## src/rtl/ariscv_exe_if.sv

```systemverilog
// Decode-to-execute operand/control bundle plus the execute outputs
// (fetch redirect and memory-stage pipeline register).
interface ariscv_exe_if #(
    parameter int NBW_PC       = 32,
    parameter int NBW_REGISTER = 32,
    parameter int NBW_ADDR     = 5
);
    logic                    i_valid;
    logic [NBW_REGISTER-1:0] i_rd1;
    logic [NBW_REGISTER-1:0] i_rd2;
    logic [NBW_REGISTER-1:0] i_immExt;
    logic [NBW_ADDR-1:0]     i_wr_addr_reg;
    logic [NBW_PC-1:0]       i_pc_de;
    logic [NBW_PC-1:0]       i_pc_plus4_de;
    logic                    i_regWrite;
    logic [1:0]              i_resultSrc;
    logic                    i_memWrite;
    logic                    i_jump;
    logic                    i_branch;
    logic [2:0]              i_aluControl;
    logic                    i_aluSrc;

    logic                    o_pc_src;
    logic [NBW_PC-1:0]       o_pc_target;
    logic [NBW_REGISTER-1:0] o_alu_result;
    logic [NBW_REGISTER-1:0] o_wr_data;
    logic [NBW_ADDR-1:0]     o_wr_addr_reg;
    logic [NBW_PC-1:0]       o_pc_plus4_ex;
    logic                    o_regWrite;
    logic [1:0]              o_resultSrc;
    logic                    o_memWrite;
    logic                    o_valid;

    // Decode side: drives operands/control, observes execute results.
    modport master (
        output i_valid, i_rd1, i_rd2, i_immExt, i_wr_addr_reg, i_pc_de,
               i_pc_plus4_de, i_regWrite, i_resultSrc, i_memWrite, i_jump,
               i_branch, i_aluControl, i_aluSrc,
        input  o_pc_src, o_pc_target, o_alu_result, o_wr_data, o_wr_addr_reg,
               o_pc_plus4_ex, o_regWrite, o_resultSrc, o_memWrite, o_valid
    );

    // Execute stage side.
    modport slave (
        input  i_valid, i_rd1, i_rd2, i_immExt, i_wr_addr_reg, i_pc_de,
               i_pc_plus4_de, i_regWrite, i_resultSrc, i_memWrite, i_jump,
               i_branch, i_aluControl, i_aluSrc,
        output o_pc_src, o_pc_target, o_alu_result, o_wr_data, o_wr_addr_reg,
               o_pc_plus4_ex, o_regWrite, o_resultSrc, o_memWrite, o_valid
    );
endinterface

```

## src/rtl/ariscv_exe.sv

```systemverilog
// RV32I execute stage: ALU, branch/jump resolution with same-cycle fetch
// redirect, one-slot squash of the wrong-path decode instruction, and the
// execute-to-memory pipeline register.
module ariscv_exe #(
    parameter int NBW_PC       = 32,
    parameter int NBW_REGISTER = 32,
    parameter int NBW_ADDR     = 5
) (
    input  logic         ex_aclk,
    input  logic         rst_sync,
    ariscv_exe_if.slave  bus
);
    logic [NBW_REGISTER-1:0] src_a;
    logic [NBW_REGISTER-1:0] src_b;
    logic [NBW_REGISTER-1:0] alu_result;
    logic                    alu_zero;
    logic                    eff_valid;
    logic                    pc_src;
    logic [NBW_PC-1:0]       pc_target;
    logic [NBW_ADDR-1:0]     wr_addr;
    logic                    kill_ff;

    // Operand select and ALU.
    always_comb begin
        src_a      = bus.i_rd1;
        src_b      = bus.i_aluSrc ? bus.i_immExt : bus.i_rd2;
        alu_result = '0;
        case (bus.i_aluControl)
            3'b000:  alu_result = src_a + src_b;
            3'b001:  alu_result = src_a - src_b;
            3'b010:  alu_result = src_a & src_b;
            3'b011:  alu_result = src_a | src_b;
            3'b101:  alu_result = {{(NBW_REGISTER-1){1'b0}}, ($signed(src_a) < $signed(src_b))};
            default: alu_result = '0;
        endcase
        alu_zero = (alu_result == '0);
    end

    // Redirect decision; a squashed slot can never redirect, so kills never chain.
    always_comb begin
        eff_valid = bus.i_valid & ~kill_ff;
        pc_src    = eff_valid & (bus.i_jump | (bus.i_branch & alu_zero));
        pc_target = bus.i_pc_de + bus.i_immExt[NBW_PC-1:0];
        wr_addr   = bus.i_wr_addr_reg;
    end

    assign bus.o_pc_src    = pc_src;
    assign bus.o_pc_target = pc_target;

    // Squash flag and memory-stage pipeline register; reset overrides a pending kill.
    always_ff @(posedge ex_aclk) begin
        if (rst_sync) begin
            kill_ff           <= 1'b0;
            bus.o_alu_result  <= '0;
            bus.o_wr_data     <= '0;
            bus.o_wr_addr_reg <= '0;
            bus.o_pc_plus4_ex <= '0;
            bus.o_regWrite    <= 1'b0;
            bus.o_resultSrc   <= '0;
            bus.o_memWrite    <= 1'b0;
            bus.o_valid       <= 1'b0;
        end else begin
            kill_ff           <= pc_src;
            bus.o_alu_result  <= alu_result;
            bus.o_wr_data     <= bus.i_rd2;
            bus.o_wr_addr_reg <= wr_addr;
            bus.o_pc_plus4_ex <= bus.i_pc_plus4_de;
            bus.o_regWrite    <= bus.i_regWrite & eff_valid;
            bus.o_resultSrc   <= bus.i_resultSrc;
            bus.o_memWrite    <= bus.i_memWrite & eff_valid;
            bus.o_valid       <= eff_valid;
        end
    end
endmodule

```

## src/flat_wrapper.sv

```systemverilog
// flat-port wrapper written by rule: the top's interface ports become plain ports
module ariscv_exe_flat 
#(
    parameter int NBW_PC       = 32,
    parameter int NBW_REGISTER = 32,
    parameter int NBW_ADDR     = 5
)
  (ex_aclk, rst_sync, bus_i_valid, bus_i_rd1, bus_i_rd2, bus_i_immExt, bus_i_wr_addr_reg, bus_i_pc_de, bus_i_pc_plus4_de, bus_i_regWrite, bus_i_resultSrc, bus_i_memWrite, bus_i_jump, bus_i_branch, bus_i_aluControl, bus_i_aluSrc, bus_o_pc_src, bus_o_pc_target, bus_o_alu_result, bus_o_wr_data, bus_o_wr_addr_reg, bus_o_pc_plus4_ex, bus_o_regWrite, bus_o_resultSrc, bus_o_memWrite, bus_o_valid);
  ariscv_exe_if #(.NBW_PC(NBW_PC), .NBW_REGISTER(NBW_REGISTER), .NBW_ADDR(NBW_ADDR)) bus_i ();
  input  logic ex_aclk;
  input  logic rst_sync;
  input wire logic [$bits(bus_i.i_valid)-1:0] bus_i_valid;
  input wire logic [$bits(bus_i.i_rd1)-1:0] bus_i_rd1;
  input wire logic [$bits(bus_i.i_rd2)-1:0] bus_i_rd2;
  input wire logic [$bits(bus_i.i_immExt)-1:0] bus_i_immExt;
  input wire logic [$bits(bus_i.i_wr_addr_reg)-1:0] bus_i_wr_addr_reg;
  input wire logic [$bits(bus_i.i_pc_de)-1:0] bus_i_pc_de;
  input wire logic [$bits(bus_i.i_pc_plus4_de)-1:0] bus_i_pc_plus4_de;
  input wire logic [$bits(bus_i.i_regWrite)-1:0] bus_i_regWrite;
  input wire logic [$bits(bus_i.i_resultSrc)-1:0] bus_i_resultSrc;
  input wire logic [$bits(bus_i.i_memWrite)-1:0] bus_i_memWrite;
  input wire logic [$bits(bus_i.i_jump)-1:0] bus_i_jump;
  input wire logic [$bits(bus_i.i_branch)-1:0] bus_i_branch;
  input wire logic [$bits(bus_i.i_aluControl)-1:0] bus_i_aluControl;
  input wire logic [$bits(bus_i.i_aluSrc)-1:0] bus_i_aluSrc;
  output wire logic [$bits(bus_i.o_pc_src)-1:0] bus_o_pc_src;
  output wire logic [$bits(bus_i.o_pc_target)-1:0] bus_o_pc_target;
  output wire logic [$bits(bus_i.o_alu_result)-1:0] bus_o_alu_result;
  output wire logic [$bits(bus_i.o_wr_data)-1:0] bus_o_wr_data;
  output wire logic [$bits(bus_i.o_wr_addr_reg)-1:0] bus_o_wr_addr_reg;
  output wire logic [$bits(bus_i.o_pc_plus4_ex)-1:0] bus_o_pc_plus4_ex;
  output wire logic [$bits(bus_i.o_regWrite)-1:0] bus_o_regWrite;
  output wire logic [$bits(bus_i.o_resultSrc)-1:0] bus_o_resultSrc;
  output wire logic [$bits(bus_i.o_memWrite)-1:0] bus_o_memWrite;
  output wire logic [$bits(bus_i.o_valid)-1:0] bus_o_valid;
  assign bus_i.i_valid = bus_i_valid;
  assign bus_i.i_rd1 = bus_i_rd1;
  assign bus_i.i_rd2 = bus_i_rd2;
  assign bus_i.i_immExt = bus_i_immExt;
  assign bus_i.i_wr_addr_reg = bus_i_wr_addr_reg;
  assign bus_i.i_pc_de = bus_i_pc_de;
  assign bus_i.i_pc_plus4_de = bus_i_pc_plus4_de;
  assign bus_i.i_regWrite = bus_i_regWrite;
  assign bus_i.i_resultSrc = bus_i_resultSrc;
  assign bus_i.i_memWrite = bus_i_memWrite;
  assign bus_i.i_jump = bus_i_jump;
  assign bus_i.i_branch = bus_i_branch;
  assign bus_i.i_aluControl = bus_i_aluControl;
  assign bus_i.i_aluSrc = bus_i_aluSrc;
  assign bus_o_pc_src = bus_i.o_pc_src;
  assign bus_o_pc_target = bus_i.o_pc_target;
  assign bus_o_alu_result = bus_i.o_alu_result;
  assign bus_o_wr_data = bus_i.o_wr_data;
  assign bus_o_wr_addr_reg = bus_i.o_wr_addr_reg;
  assign bus_o_pc_plus4_ex = bus_i.o_pc_plus4_ex;
  assign bus_o_regWrite = bus_i.o_regWrite;
  assign bus_o_resultSrc = bus_i.o_resultSrc;
  assign bus_o_memWrite = bus_i.o_memWrite;
  assign bus_o_valid = bus_i.o_valid;
  ariscv_exe #(.NBW_PC(NBW_PC), .NBW_REGISTER(NBW_REGISTER), .NBW_ADDR(NBW_ADDR)) u_core (.ex_aclk(ex_aclk), .rst_sync(rst_sync), .bus(bus_i));
endmodule
```

## config.mk

```make
export PLATFORM = asap7
export DESIGN_NAME = ariscv_exe_flat
export DESIGN_NICKNAME = d
export VERILOG_FILES = /design/src/rtl/ariscv_exe_if.sv /design/src/rtl/ariscv_exe.sv /design/src/flat_wrapper.sv
export SDC_FILE = /design/constraint.sdc
export NUM_CORES = 1
export LEC_CHECK = 0
export ABC_CLOCK_PERIOD_IN_PS = 1870
export CORE_UTILIZATION = 57
export CORNER = BC
export DETAILED_ROUTE_END_ITERATION = 8
export DONT_BUFFER_PORTS = 1
export MAX_ROUTING_LAYER = M5
export PLACE_DENSITY_LB_ADDON = 0.3
export SYNTH_ARGS = -nofsm -noshare
export SYNTH_HDL_FRONTEND = slang
export SYNTH_SLANG_ARGS = --single-unit
```

## constraint.sdc

```tcl
# times in ps, capacitances in fF
create_clock -name ex_aclk -period 1870 [get_ports ex_aclk]
set_input_delay 561 -clock ex_aclk [delete_from_list [all_inputs] [get_ports ex_aclk]]
set_output_delay 561 -clock ex_aclk [all_outputs]
set_load 1 [all_outputs]
```

==> impl_metrics.py, run 1 <==
metrics = {
    "timing": {
        "setup_tns_ps": 0,
        "drv_slew": 0,
        "finalCritPeriodShare_pct": 83.9,
        "skew_ps": 0.240,
        "hold_viol_final": 0,
        "max_freq_mhz": 638,
        "setup_viol": 0,
        "rsz0062_at_grt": "false",
        "worst_slew_pin_slew_ps": 280,
        "slew_headroom_pct": 12.4,
        "min_period_ps": 1569,
        "setup_slack_ps": 301,
    },
    "finish": {
        "syn2layout_area_growth_pct": 1.31,
        "antenna_cells": 0,
        "seq_area_um2": 31.2,
        "multiInputGateArea_um2": 123,
        "drive_above_1_share_pct": 49.6,
        "largestRegisters": "u_core.bus.o_alu_result x32, u_core.bus.o_pc_plus4_ex x32, u_core.bus.o_wr_data x32",
        "design_area_um2": 169,
        "nets": 1534,
        "nFillCells": 1549,
    },
    "global_routing": {
        "grt_max_degree": 101,
        "overflow": 0,
        "grt_pass1_wl_um": 5860,
        "grt_pass1_vias": 11200,
        "grt_use_total_pct": 16.4,
    },
    "worst_setup_path": {
        "criticalPathCategory": "in -> out",
        "crit_arrival_ps": 1008,
        "crit_fanout": 86,
        "start_kind": "input pin",
        "r2r_slack_ps": 1774,
        "reg2reg_depth": 4,
        "end_kind": "primary output",
        "r2r_end": "u_core.kill_ff$_SDFF_PP0_",
        "required_ps": 1309,
        "reg2reg_from": "u_core.kill_ff$_SDFF_PP0_",
    },
    "yosys": {
        "ys.flop_type": "DFFHQNx1",
        "synth-seq-cells": 107,
        "yosysUniqueCellTypes": 50,
        "netlist_area_um2": 167,
        "synth-simple-area-share_pct": 26.6,
        "synth_top_area_cell": "DFFHQNx1",
        "syn_avg_cell_area_um2": 0.119,
        "synth_most_common_cell": "AND2x2",
        "synth_top_area_share_pct": 18.7,
        "synthTopCellsByCount": "AND2x2, INVx1, MAJx2",
        "synth_compound_area_share_pct": 24.8,
        "synthAdderAreaFrac_pct": 10.1,
        "seq_area_frac_synth_pct": 18.7,
        "synth_comb_area_leader": "simple AND/OR/NAND/NOR gates",
        "ys_warn_count": 1,
        "syn_inst": 1400,
        "ys_top_cells_by_area": "DFFHQNx1, AND2x2, MAJx2",
        "async_reset_ff_share_pct": 0,
        "synth-xor-area-share_pct": 12.7,
        "syn_nets": 1582,
    },
    "clock_network": {
        "clk_pin_slew_ps": 29,
        "clock_latency_ps": 54,
        "htreeDepth": 3,
        "post_cts.repair.setup_buffers": 0,
        "post_cts_resized": 0,
        "root_buffer": "BUFx4",
        "cts_buffers": 9,
        "clk_path_buf_depth": 2,
        "clock-sinks": 107,
        "cts_tree": "done",
        "postCtsHoldBufs": 0,
    },
    "detailed_routing": {
        "drtIter0Drc": 300,
        "drc_errors": 0,
        "num_vias": 12300,
        "first_pass_iters": 4,
        "wl_um": 3920,
        "vias_per_cell": 8.28,
        "drtAntennaViolNets": 0,
        "wire_per_inst_um": 2.64,
    },
    "power": {
        "p_leak_nw": 118,
        "p_sw_mw": 0.112,
        "switching_share_pct": 37.4,
        "p_int_mw": 0.187,
        "total_power_mw": 0.299,
        "power_frac_clock_pct": 19.0,
        "p_comb_share_pct": 49.9,
        "power_density_mw_per_mm2": 1770,
        "peakVddDrop_v": 0.000776,
        "power_frac_seq_pct": 31.0,
    },
    "job": {
        "maxCapViolations": 0,
    },
    "place": {
        "port_buffers": 0,
        "gp_congestion": 0.685,
        "dp_hpwl_um": 3240,
        "pre_cts_ws_ps": 301,
        "placed_area_um2": 165,
    },
    "floorplanning": {
        "num_rows": 63,
        "die_y_um": 19.1,
        "ios": 317,
        "coreArea_um2": 290,
        "fp.dieW_um": 19.1,
        "dieArea_um2": 365,
        "initial_utilization_pct": 57.4,
    },
    "hold_path": {
        "hold_depth": 2,
        "hp-start": "u_core.kill_ff$_SDFF_PP0_",
        "min_path_type": "reg -> reg",
        "hold_end": "u_core.bus.o_valid$_SDFF_PP0_",
    },
    "outcome": {
        "outcome": "finished, final reports clean",
    },
}
[power by group through the flow]
stage                     sequential (mW)  clock [mW]  combinational [mW]
after floorplan                    0.0959           0               0.140
after global placement             0.0960           0               0.147
after detailed placement           0.0960           0               0.148
after CTS                          0.0929      0.0577               0.148
after global routing               0.0932      0.0600               0.154
final                              0.0929      0.0570               0.149
[worst max-delay path by stage]
stage | startpoint | endpoint | slack (ps)
5_1_grt | bus_i_aluSrc | bus_o_pc_src | 290
4_1_cts | bus_i_aluSrc | bus_o_pc_src | 301
2_1_floorplan | bus_i_aluSrc | bus_o_pc_src | 329
3_5_place_dp | bus_i_aluSrc | bus_o_pc_src | 301
3_3_place_gp | bus_i_aluSrc | bus_o_pc_src | 306
6_report | bus_i_aluSrc | bus_o_pc_src | 301
[per-layer routing]
layer	global-route usage (%)	wire [um]	up-vias	share of wire, %
M7	-	0	-	0
M6	-	0	0	0
M5	4.06	213	0	5.4
M4	6.05	613	184	16
M3	22.8	1640	967	42
M2	29.1	1450	6440	37
M1	-	-	4689	-
[cell families (layout without fill, tap and decap cells)]
family	after synthesis	count (layout)
XOR/XNOR	131	131
AO/OA/AOI/OAI	333	333
adder cells (fa/ha/maj)	126	126
buffers and inverters	221	178
flip-flops	107	107
AND/OR/NAND/NOR	482	482
[worst max-delay path, cell delays in order]
cell and delay (ps):
AND2x2 31, AO21x1 25, XNOR2x2 32, AND4x1 26, AO221x1 28, AO21x1 19
AOI21x1 10, AOI21x1 11, NOR2x1 12, FAx1 19, OR4x1 19, NAND2x1 8
OR4x1 26, AO221x1 21, OR5x1 32, OR5x1 33, OR5x1 32, OA21x2 23
NOR2x2 9
[stage by stage]
| step | util (%) | hold WS (ps) | std cells |
|---|---|---|---|
| final | 58.1 | 49.7 | 1483 |
| after CTS | 58.1 | 50.4 | 1483 |
| after floorplan | - | 46.6 | 1400 |
| after global placement | 57.0 | 48.2 | 1467 |
| after detailed placement | 57.0 | 48.7 | 1467 |
| after global routing | 58.1 | 53.7 | 1483 |
[area by class of cell]
| class | instances | area share (%) |
|---|---|---|
| multi-input cells | 1072 | 73.2 |
| well taps | 126 | 2.18 |
| inverters | 162 | 4.22 |
| flip-flops and latches | 107 | 18.5 |
| clock inverters | 7 | 1.38 |
| clock buffers | 9 | 0.544 |
[layout by cell type, fill, tap and decap left out, types with 6 or more instances in the layout]
cell / instances
OA21x2: 39
BUFx4: 9
AO221x1: 23
AO21x1: 100
OR4x1: 15
AOI22x1: 7
DFFHQNx1: 107
OR3x1: 25
NAND2x2: 6
XNOR2x2: 66
MAJx2: 122
AO211x2: 13
NOR2x1: 27
AND3x1: 39
AOI221x1: 6
AND2x2: 263
INVx1: 160
AO32x1: 11
OA31x2: 6
OR5x1: 12
AO31x2: 13
OR2x2: 20
XOR2x2: 60
AND4x1: 20
NAND2x1: 41
AOI211x1: 6
OAI21x1: 33
AOI21x1: 27
OA211x2: 33
(Power assumes the default switching activity.)
==> run 2: changes to the inputs <==
--- a/config.mk
+++ b/config.mk
@@ -5,7 +5,7 @@
 export SDC_FILE = /design/constraint.sdc
 export NUM_CORES = 1
 export LEC_CHECK = 0
-export ABC_CLOCK_PERIOD_IN_PS = 1870
+export ABC_CLOCK_PERIOD_IN_PS = 1420
 export CORE_UTILIZATION = 57
 export CORNER = BC
 export DETAILED_ROUTE_END_ITERATION = 8
==> constraint.sdc (replaced) <==
# times in ps, capacitances in fF
create_clock -name ex_aclk -period 1420 [get_ports ex_aclk]
set_input_delay 426 -clock ex_aclk [delete_from_list [all_inputs] [get_ports ex_aclk]]
set_output_delay 426 -clock ex_aclk [all_outputs]
set_load 1 [all_outputs]
==> run 2 against run 1 <==
  * Core utilization did not move
  * Cell count did not move
  * Global-route usage rose by 0.084 points
  * Count of clock-buffer cells in the layout did not move
  * Design area did not move
  * Via count fell by 0.41%
  * Clock skew rose by 0.30 ps
  * First-iteration DRC count rose by 0.33%
  * Critical path depth did not move
  * Combinational power rose by 32%
  * Register-to-register slack got worse by 450 ps
==> impl_metrics.py, run 2 (synthesized netlist as in run 1, its figures left out) <==
metrics = {
    "place": {
        "placed_area_um2": 165,
        "dp_hpwl_um": 3250,
        "placed_cells": 1467,
        "port_buffers": 0,
        "gp_congestion": 0.686,
    },
    "global_routing": {
        "grt_use_total_pct": 16.5,
        "grt_max_degree": 101,
        "overflow": 0,
        "grt_pass1_wl_um": 5890,
        "grt_pass1_vias": 11100,
    },
    "clock_network": {
        "clock-sinks": 107,
        "cts_tree": "done",
        "htreeDepth": 3,
        "cts_buffers": 9,
        "clk_pin_slew_ps": 30,
        "postCtsHoldBufs": 0,
        "root_buffer": "BUFx4",
        "clock_latency_ps": 53,
        "clk_path_buf_depth": 2,
        "post_cts.repair.setup_buffers": 0,
        "post_cts_resized": 0,
    },
    "finish": {
        "final_core_util_pct": 58.1,
        "final_cell_count_no_fill": 1483,
        "largestRegisters": "u_core.bus.o_alu_result x32, u_core.bus.o_pc_plus4_ex x32, u_core.bus.o_wr_data x32",
        "antenna_cells": 0,
        "syn2layout_area_growth_pct": 1.31,
        "design_area_um2": 169,
        "nFillCells": 1562,
        "nets": 1534,
        "final_common_cell": "AND2x2",
        "drive_above_1_share_pct": 49.6,
        "mostFrequentLayoutCells": "AND2x2, INVx1, MAJx2",
    },
    "power": {
        "power_density_mw_per_mm2": 2330,
        "peakVddDrop_v": 0.000990,
        "p_leak_nw": 118,
    },
    "worst_setup_path": {
        "end_kind": "primary output",
        "crit_arrival_ps": 888,
        "r2r_slack_ps": 1323,
        "required_ps": 994,
        "start_kind": "input pin",
        "r2r_end": "u_core.kill_ff$_SDFF_PP0_",
        "criticalPathCategory": "in -> out",
        "reg2reg_from": "u_core.kill_ff$_SDFF_PP0_",
        "crit_fanout": 86,
        "reg2reg_depth": 4,
    },
    "floorplanning": {
        "dieArea_um2": 365,
        "coreArea_um2": 290,
        "fp.dieW_um": 19.1,
        "ios": 317,
        "num_rows": 63,
        "die_y_um": 19.1,
        "initial_utilization_pct": 57.4,
    },
    "detailed_routing": {
        "num_vias": 12200,
        "first_pass_iters": 4,
        "vias_per_cell": 8.25,
        "drtAntennaViolNets": 0,
        "wl_um": 3920,
        "drc_errors": 0,
        "drtIter0Drc": 301,
        "wire_per_inst_um": 2.65,
    },
    "timing": {
        "setup_viol": 0,
        "setup_tns_ps": 0,
        "worst_slew_pin_slew_ps": 265,
        "slew_headroom_pct": 17.1,
        "hold_viol_final": 0,
        "min_period_ps": 1314,
        "rsz0062_at_grt": "false",
        "max_freq_mhz": 761,
        "finalCritPeriodShare_pct": 92.5,
        "skew_ps": 0.544,
        "drv_slew": 0,
    },
    "hold_path": {
        "hp-start": "u_core.kill_ff$_SDFF_PP0_",
        "min_path_type": "reg -> reg",
        "hold_end": "u_core.bus.o_valid$_SDFF_PP0_",
        "hold_depth": 2,
    },
    "outcome": {
        "outcome": "finished, final reports clean",
    },
    "job": {
        "maxCapViolations": 0,
    },
}
-- run 2: final cells by class --
cell class              instances  area [um^2]  area share, %
multi-input cells            1072          123           73.2
flip-flops and latches        107         31.2           18.5
inverters                     162         7.12           4.22
well taps                     126         3.67           2.18
clock inverters                 7         2.33           1.38
clock buffers                   9        0.919          0.544
-- run 2: worst max path at each step --
stage	from	end	depth (start not counted)	slack, ps
4_1_cts	bus_i_aluSrc	bus_o_pc_src	19	118
3_5_place_dp	bus_i_aluSrc	bus_o_pc_src	19	119
3_3_place_gp	bus_i_aluSrc	bus_o_pc_src	19	126
2_1_floorplan	bus_i_aluSrc	bus_o_pc_src	21	149
6_report	bus_i_aluSrc	bus_o_pc_src	19	106
5_1_grt	bus_i_aluSrc	bus_o_pc_src	19	107
-- run 2: critical path, cell delays in order --
cell and delay (ps):
AND2x2 35, AO21x1 25, XNOR2x2 32, AND4x1 26
AO221x1 28, AO21x1 20, AOI21x1 11, AOI21x1 11
NOR2x1 12, FAx1 20, OR4x1 19, NAND2x1 8
OR4x1 26, AO221x1 21, OR5x1 32, OR5x1 33
OR5x1 33, OA21x2 23, NOR2x2 9
-- run 2: per-stage QoR --
step	hold WS [ps]	worst slack, ps	power, mW
final	49.5	106	0.394
after global routing	54.2	107	0.405
after CTS	50.3	118	0.394
after detailed placement	48.8	119	0.322
after global placement	48.2	126	0.321
after floorplan	46.6	149	0.311
-- run 2: where the power goes --
group	internal [mW]	leakage (nW)	switching [mW]
sequential	0.120	17.2	0.00206
combinational	0.103	99.2	0.0934
clock	0.0231	1.68	0.0516
total	0.246	118	0.147
-- run 2: routing by layer --
layer,track usage (%),vias up,wire (um)
M7,-,-,0
M2,29.2,6423,1430
M5,3.90,0,203
M4,5.94,179,617
M6,-,0,0
M1,-,4685,-
M3,23.2,943,1670
==> run 3: changes to the inputs <==
--- a/config.mk
+++ b/config.mk
@@ -11,7 +11,7 @@
 export DETAILED_ROUTE_END_ITERATION = 8
 export DONT_BUFFER_PORTS = 1
 export MAX_ROUTING_LAYER = M5
-export PLACE_DENSITY_LB_ADDON = 0.3
+export PLACE_DENSITY = 0.78
 export SYNTH_ARGS = -nofsm -noshare
 export SYNTH_HDL_FRONTEND = slang
 export SYNTH_SLANG_ARGS = --single-unit
==> run 3 against run 2 <==
  * Critical endpoint unchanged
  * Largest power group unchanged
  * First-iteration DRC count up 16%
  * Highest routed layer unchanged
  * Die area unchanged
  * Register-to-register slack about the same
  * Non-clock buffer count unchanged
  * Combinational power about the same
  * Largest cell class unchanged
  * Worst hold slack better by 0.77 ps
==> impl_metrics.py, run 3 (synthesized netlist as in run 1, its figures left out) <==
metrics = {
    "detailed_routing": {
        "drtAntennaViolNets": 0,
        "num_vias": 12200,
        "drc_errors": 0,
        "vias_per_cell": 8.26,
        "first_pass_iters": 6,
        "wire_per_inst_um": 2.61,
        "drtIter0Drc": 350,
        "wl_um": 3870,
    },
    "floorplanning": {
        "coreArea_um2": 290,
        "num_rows": 63,
        "dieArea_um2": 365,
        "ios": 317,
        "initial_utilization_pct": 57.4,
        "fp.dieW_um": 19.1,
        "die_y_um": 19.1,
    },
    "clock_network": {
        "cts_tree": "done",
        "post_cts_resized": 0,
        "clk_pin_slew_ps": 28,
        "cts_buffers": 9,
        "postCtsHoldBufs": 0,
        "post_cts.repair.setup_buffers": 0,
        "clk_path_buf_depth": 2,
        "htreeDepth": 3,
        "clock-sinks": 107,
        "root_buffer": "BUFx4",
        "clock_latency_ps": 53,
    },
    "finish": {
        "nets": 1534,
        "multiInputGateArea_um2": 123,
        "design_area_um2": 169,
        "nFillCells": 1528,
        "final_core_util_pct": 58.1,
        "largestRegisters": "u_core.bus.o_alu_result x32, u_core.bus.o_pc_plus4_ex x32, u_core.bus.o_wr_data x32",
        "final_cell_count_no_fill": 1483,
        "drive_above_1_share_pct": 49.6,
        "seq_area_um2": 31.2,
        "final_common_cell": "AND2x2",
        "syn2layout_area_growth_pct": 1.31,
        "antenna_cells": 0,
        "mostFrequentLayoutCells": "AND2x2, INVx1, MAJx2",
    },
    "timing": {
        "finalCritPeriodShare_pct": 92.7,
        "worst_slew_pin_slew_ps": 245,
        "max_freq_mhz": 760,
        "skew_ps": 0.624,
        "setup_slack_ps": 104,
        "hold_viol_final": 0,
        "min_period_ps": 1316,
        "rsz0062_at_grt": "false",
        "setup_tns_ps": 0,
        "drv_slew": 0,
        "slew_headroom_pct": 23.5,
        "worst_hold_slack_ps": 50.2,
        "setup_viol": 0,
    },
    "worst_setup_path": {
        "criticalPathCategory": "in -> out",
        "cpPeakStageDelay_ps": 36,
        "end_kind": "primary output",
        "crit_top_cell": "OR5x1",
        "start_kind": "input pin",
        "reg2reg_depth": 4,
        "r2r_slack_ps": 1324,
        "required_ps": 994,
        "r2r_end": "u_core.kill_ff$_SDFF_PP0_",
        "crit_chain": "AND2x2, AO21x1, XNOR2x2, AND4x1, AO221x1, AO21x1, AOI21x1, AOI21x1, NOR2x1, FAx1, OR4x1, NAND2x1, OR4x1, AO221x1, OR5x1, OR5x1, OR5x1, OA21x2, NOR2x2",
        "reg2reg_from": "u_core.kill_ff$_SDFF_PP0_",
        "critPathSlowestCell": "AND2x2",
        "crit_fanout": 86,
        "crit_arrival_ps": 890,
    },
    "global_routing": {
        "overflow": 0,
        "grt_use_total_pct": 16.2,
        "grt_pass1_vias": 11100,
        "use_m4_pct": 5.76,
        "grt_pass1_wl_um": 5800,
        "grtUsagem3_pct": 23.0,
        "grt_max_degree": 101,
        "top_usage_layer": "M2",
        "grt.m2_usage_pct": 28.6,
    },
    "power": {
        "power_density_mw_per_mm2": 2330,
        "p_leak_nw": 118,
        "total_power_mw": 0.393,
        "peakVddDrop_v": 0.000987,
    },
    "place": {
        "port_buffers": 0,
        "gp_congestion": 0.676,
        "placed_area_um2": 165,
        "placed_cells": 1467,
        "pre_cts_ws_ps": 121,
        "dp_hpwl_um": 3210,
    },
    "outcome": {
        "outcome": "finished, final reports clean",
    },
    "hold_path": {
        "hold_end": "u_core.bus.o_valid$_SDFF_PP0_",
        "hp-start": "u_core.kill_ff$_SDFF_PP0_",
        "min_path_type": "reg -> reg",
        "hold_depth": 2,
    },
    "job": {
        "maxCapViolations": 0,
    },
}
-- run 3: worst max path at each step --
stage                     cells after the start  slack, ps            to         start
final                                        19        104  bus_o_pc_src  bus_i_aluSrc
after global routing                         19        104  bus_o_pc_src  bus_i_aluSrc
after CTS                                    19        121  bus_o_pc_src  bus_i_aluSrc
after detailed placement                     19        121  bus_o_pc_src  bus_i_aluSrc
after floorplan                              21        149  bus_o_pc_src  bus_i_aluSrc
after global placement                       19        125  bus_o_pc_src  bus_i_aluSrc
-- run 3: area by class of cell --
class / instances / area share (%)
Tap cell: 126 / 2.18
Multi-Input combinational cell: 1072 / 73.2
Sequential cell: 107 / 18.5
Clock inverter: 7 / 1.38
Clock buffer: 9 / 0.544
Inverter: 162 / 4.22
-- run 3: worst max-delay path, delay by kind of cell --
kind | cells | cell delay, ps
simple gates | 10 | 234
xor+xnor | 1 | 32
fa+ha+maj | 1 | 20
compound gates | 7 | 140
-- run 3: where the power goes --
| part | internal, mW | switching [mW] |
|---|---|---|
| Sequential | 0.120 | 0.00208 |
| Combinational | 0.103 | 0.0931 |
| Clock | 0.0231 | 0.0516 |
| Total | 0.246 | 0.147 |
-- run 3: routing by layer --
layer / share of wire [%] / wire [um] / vias to the layer above
M4: 16 / 628 / 189
M5: 5.1 / 196 / 0
M7: 0 / 0 / -
M2: 36 / 1400 / 6384
M6: 0 / 0 / 0
M3: 43 / 1650 / 988
M1: - / - / 4685
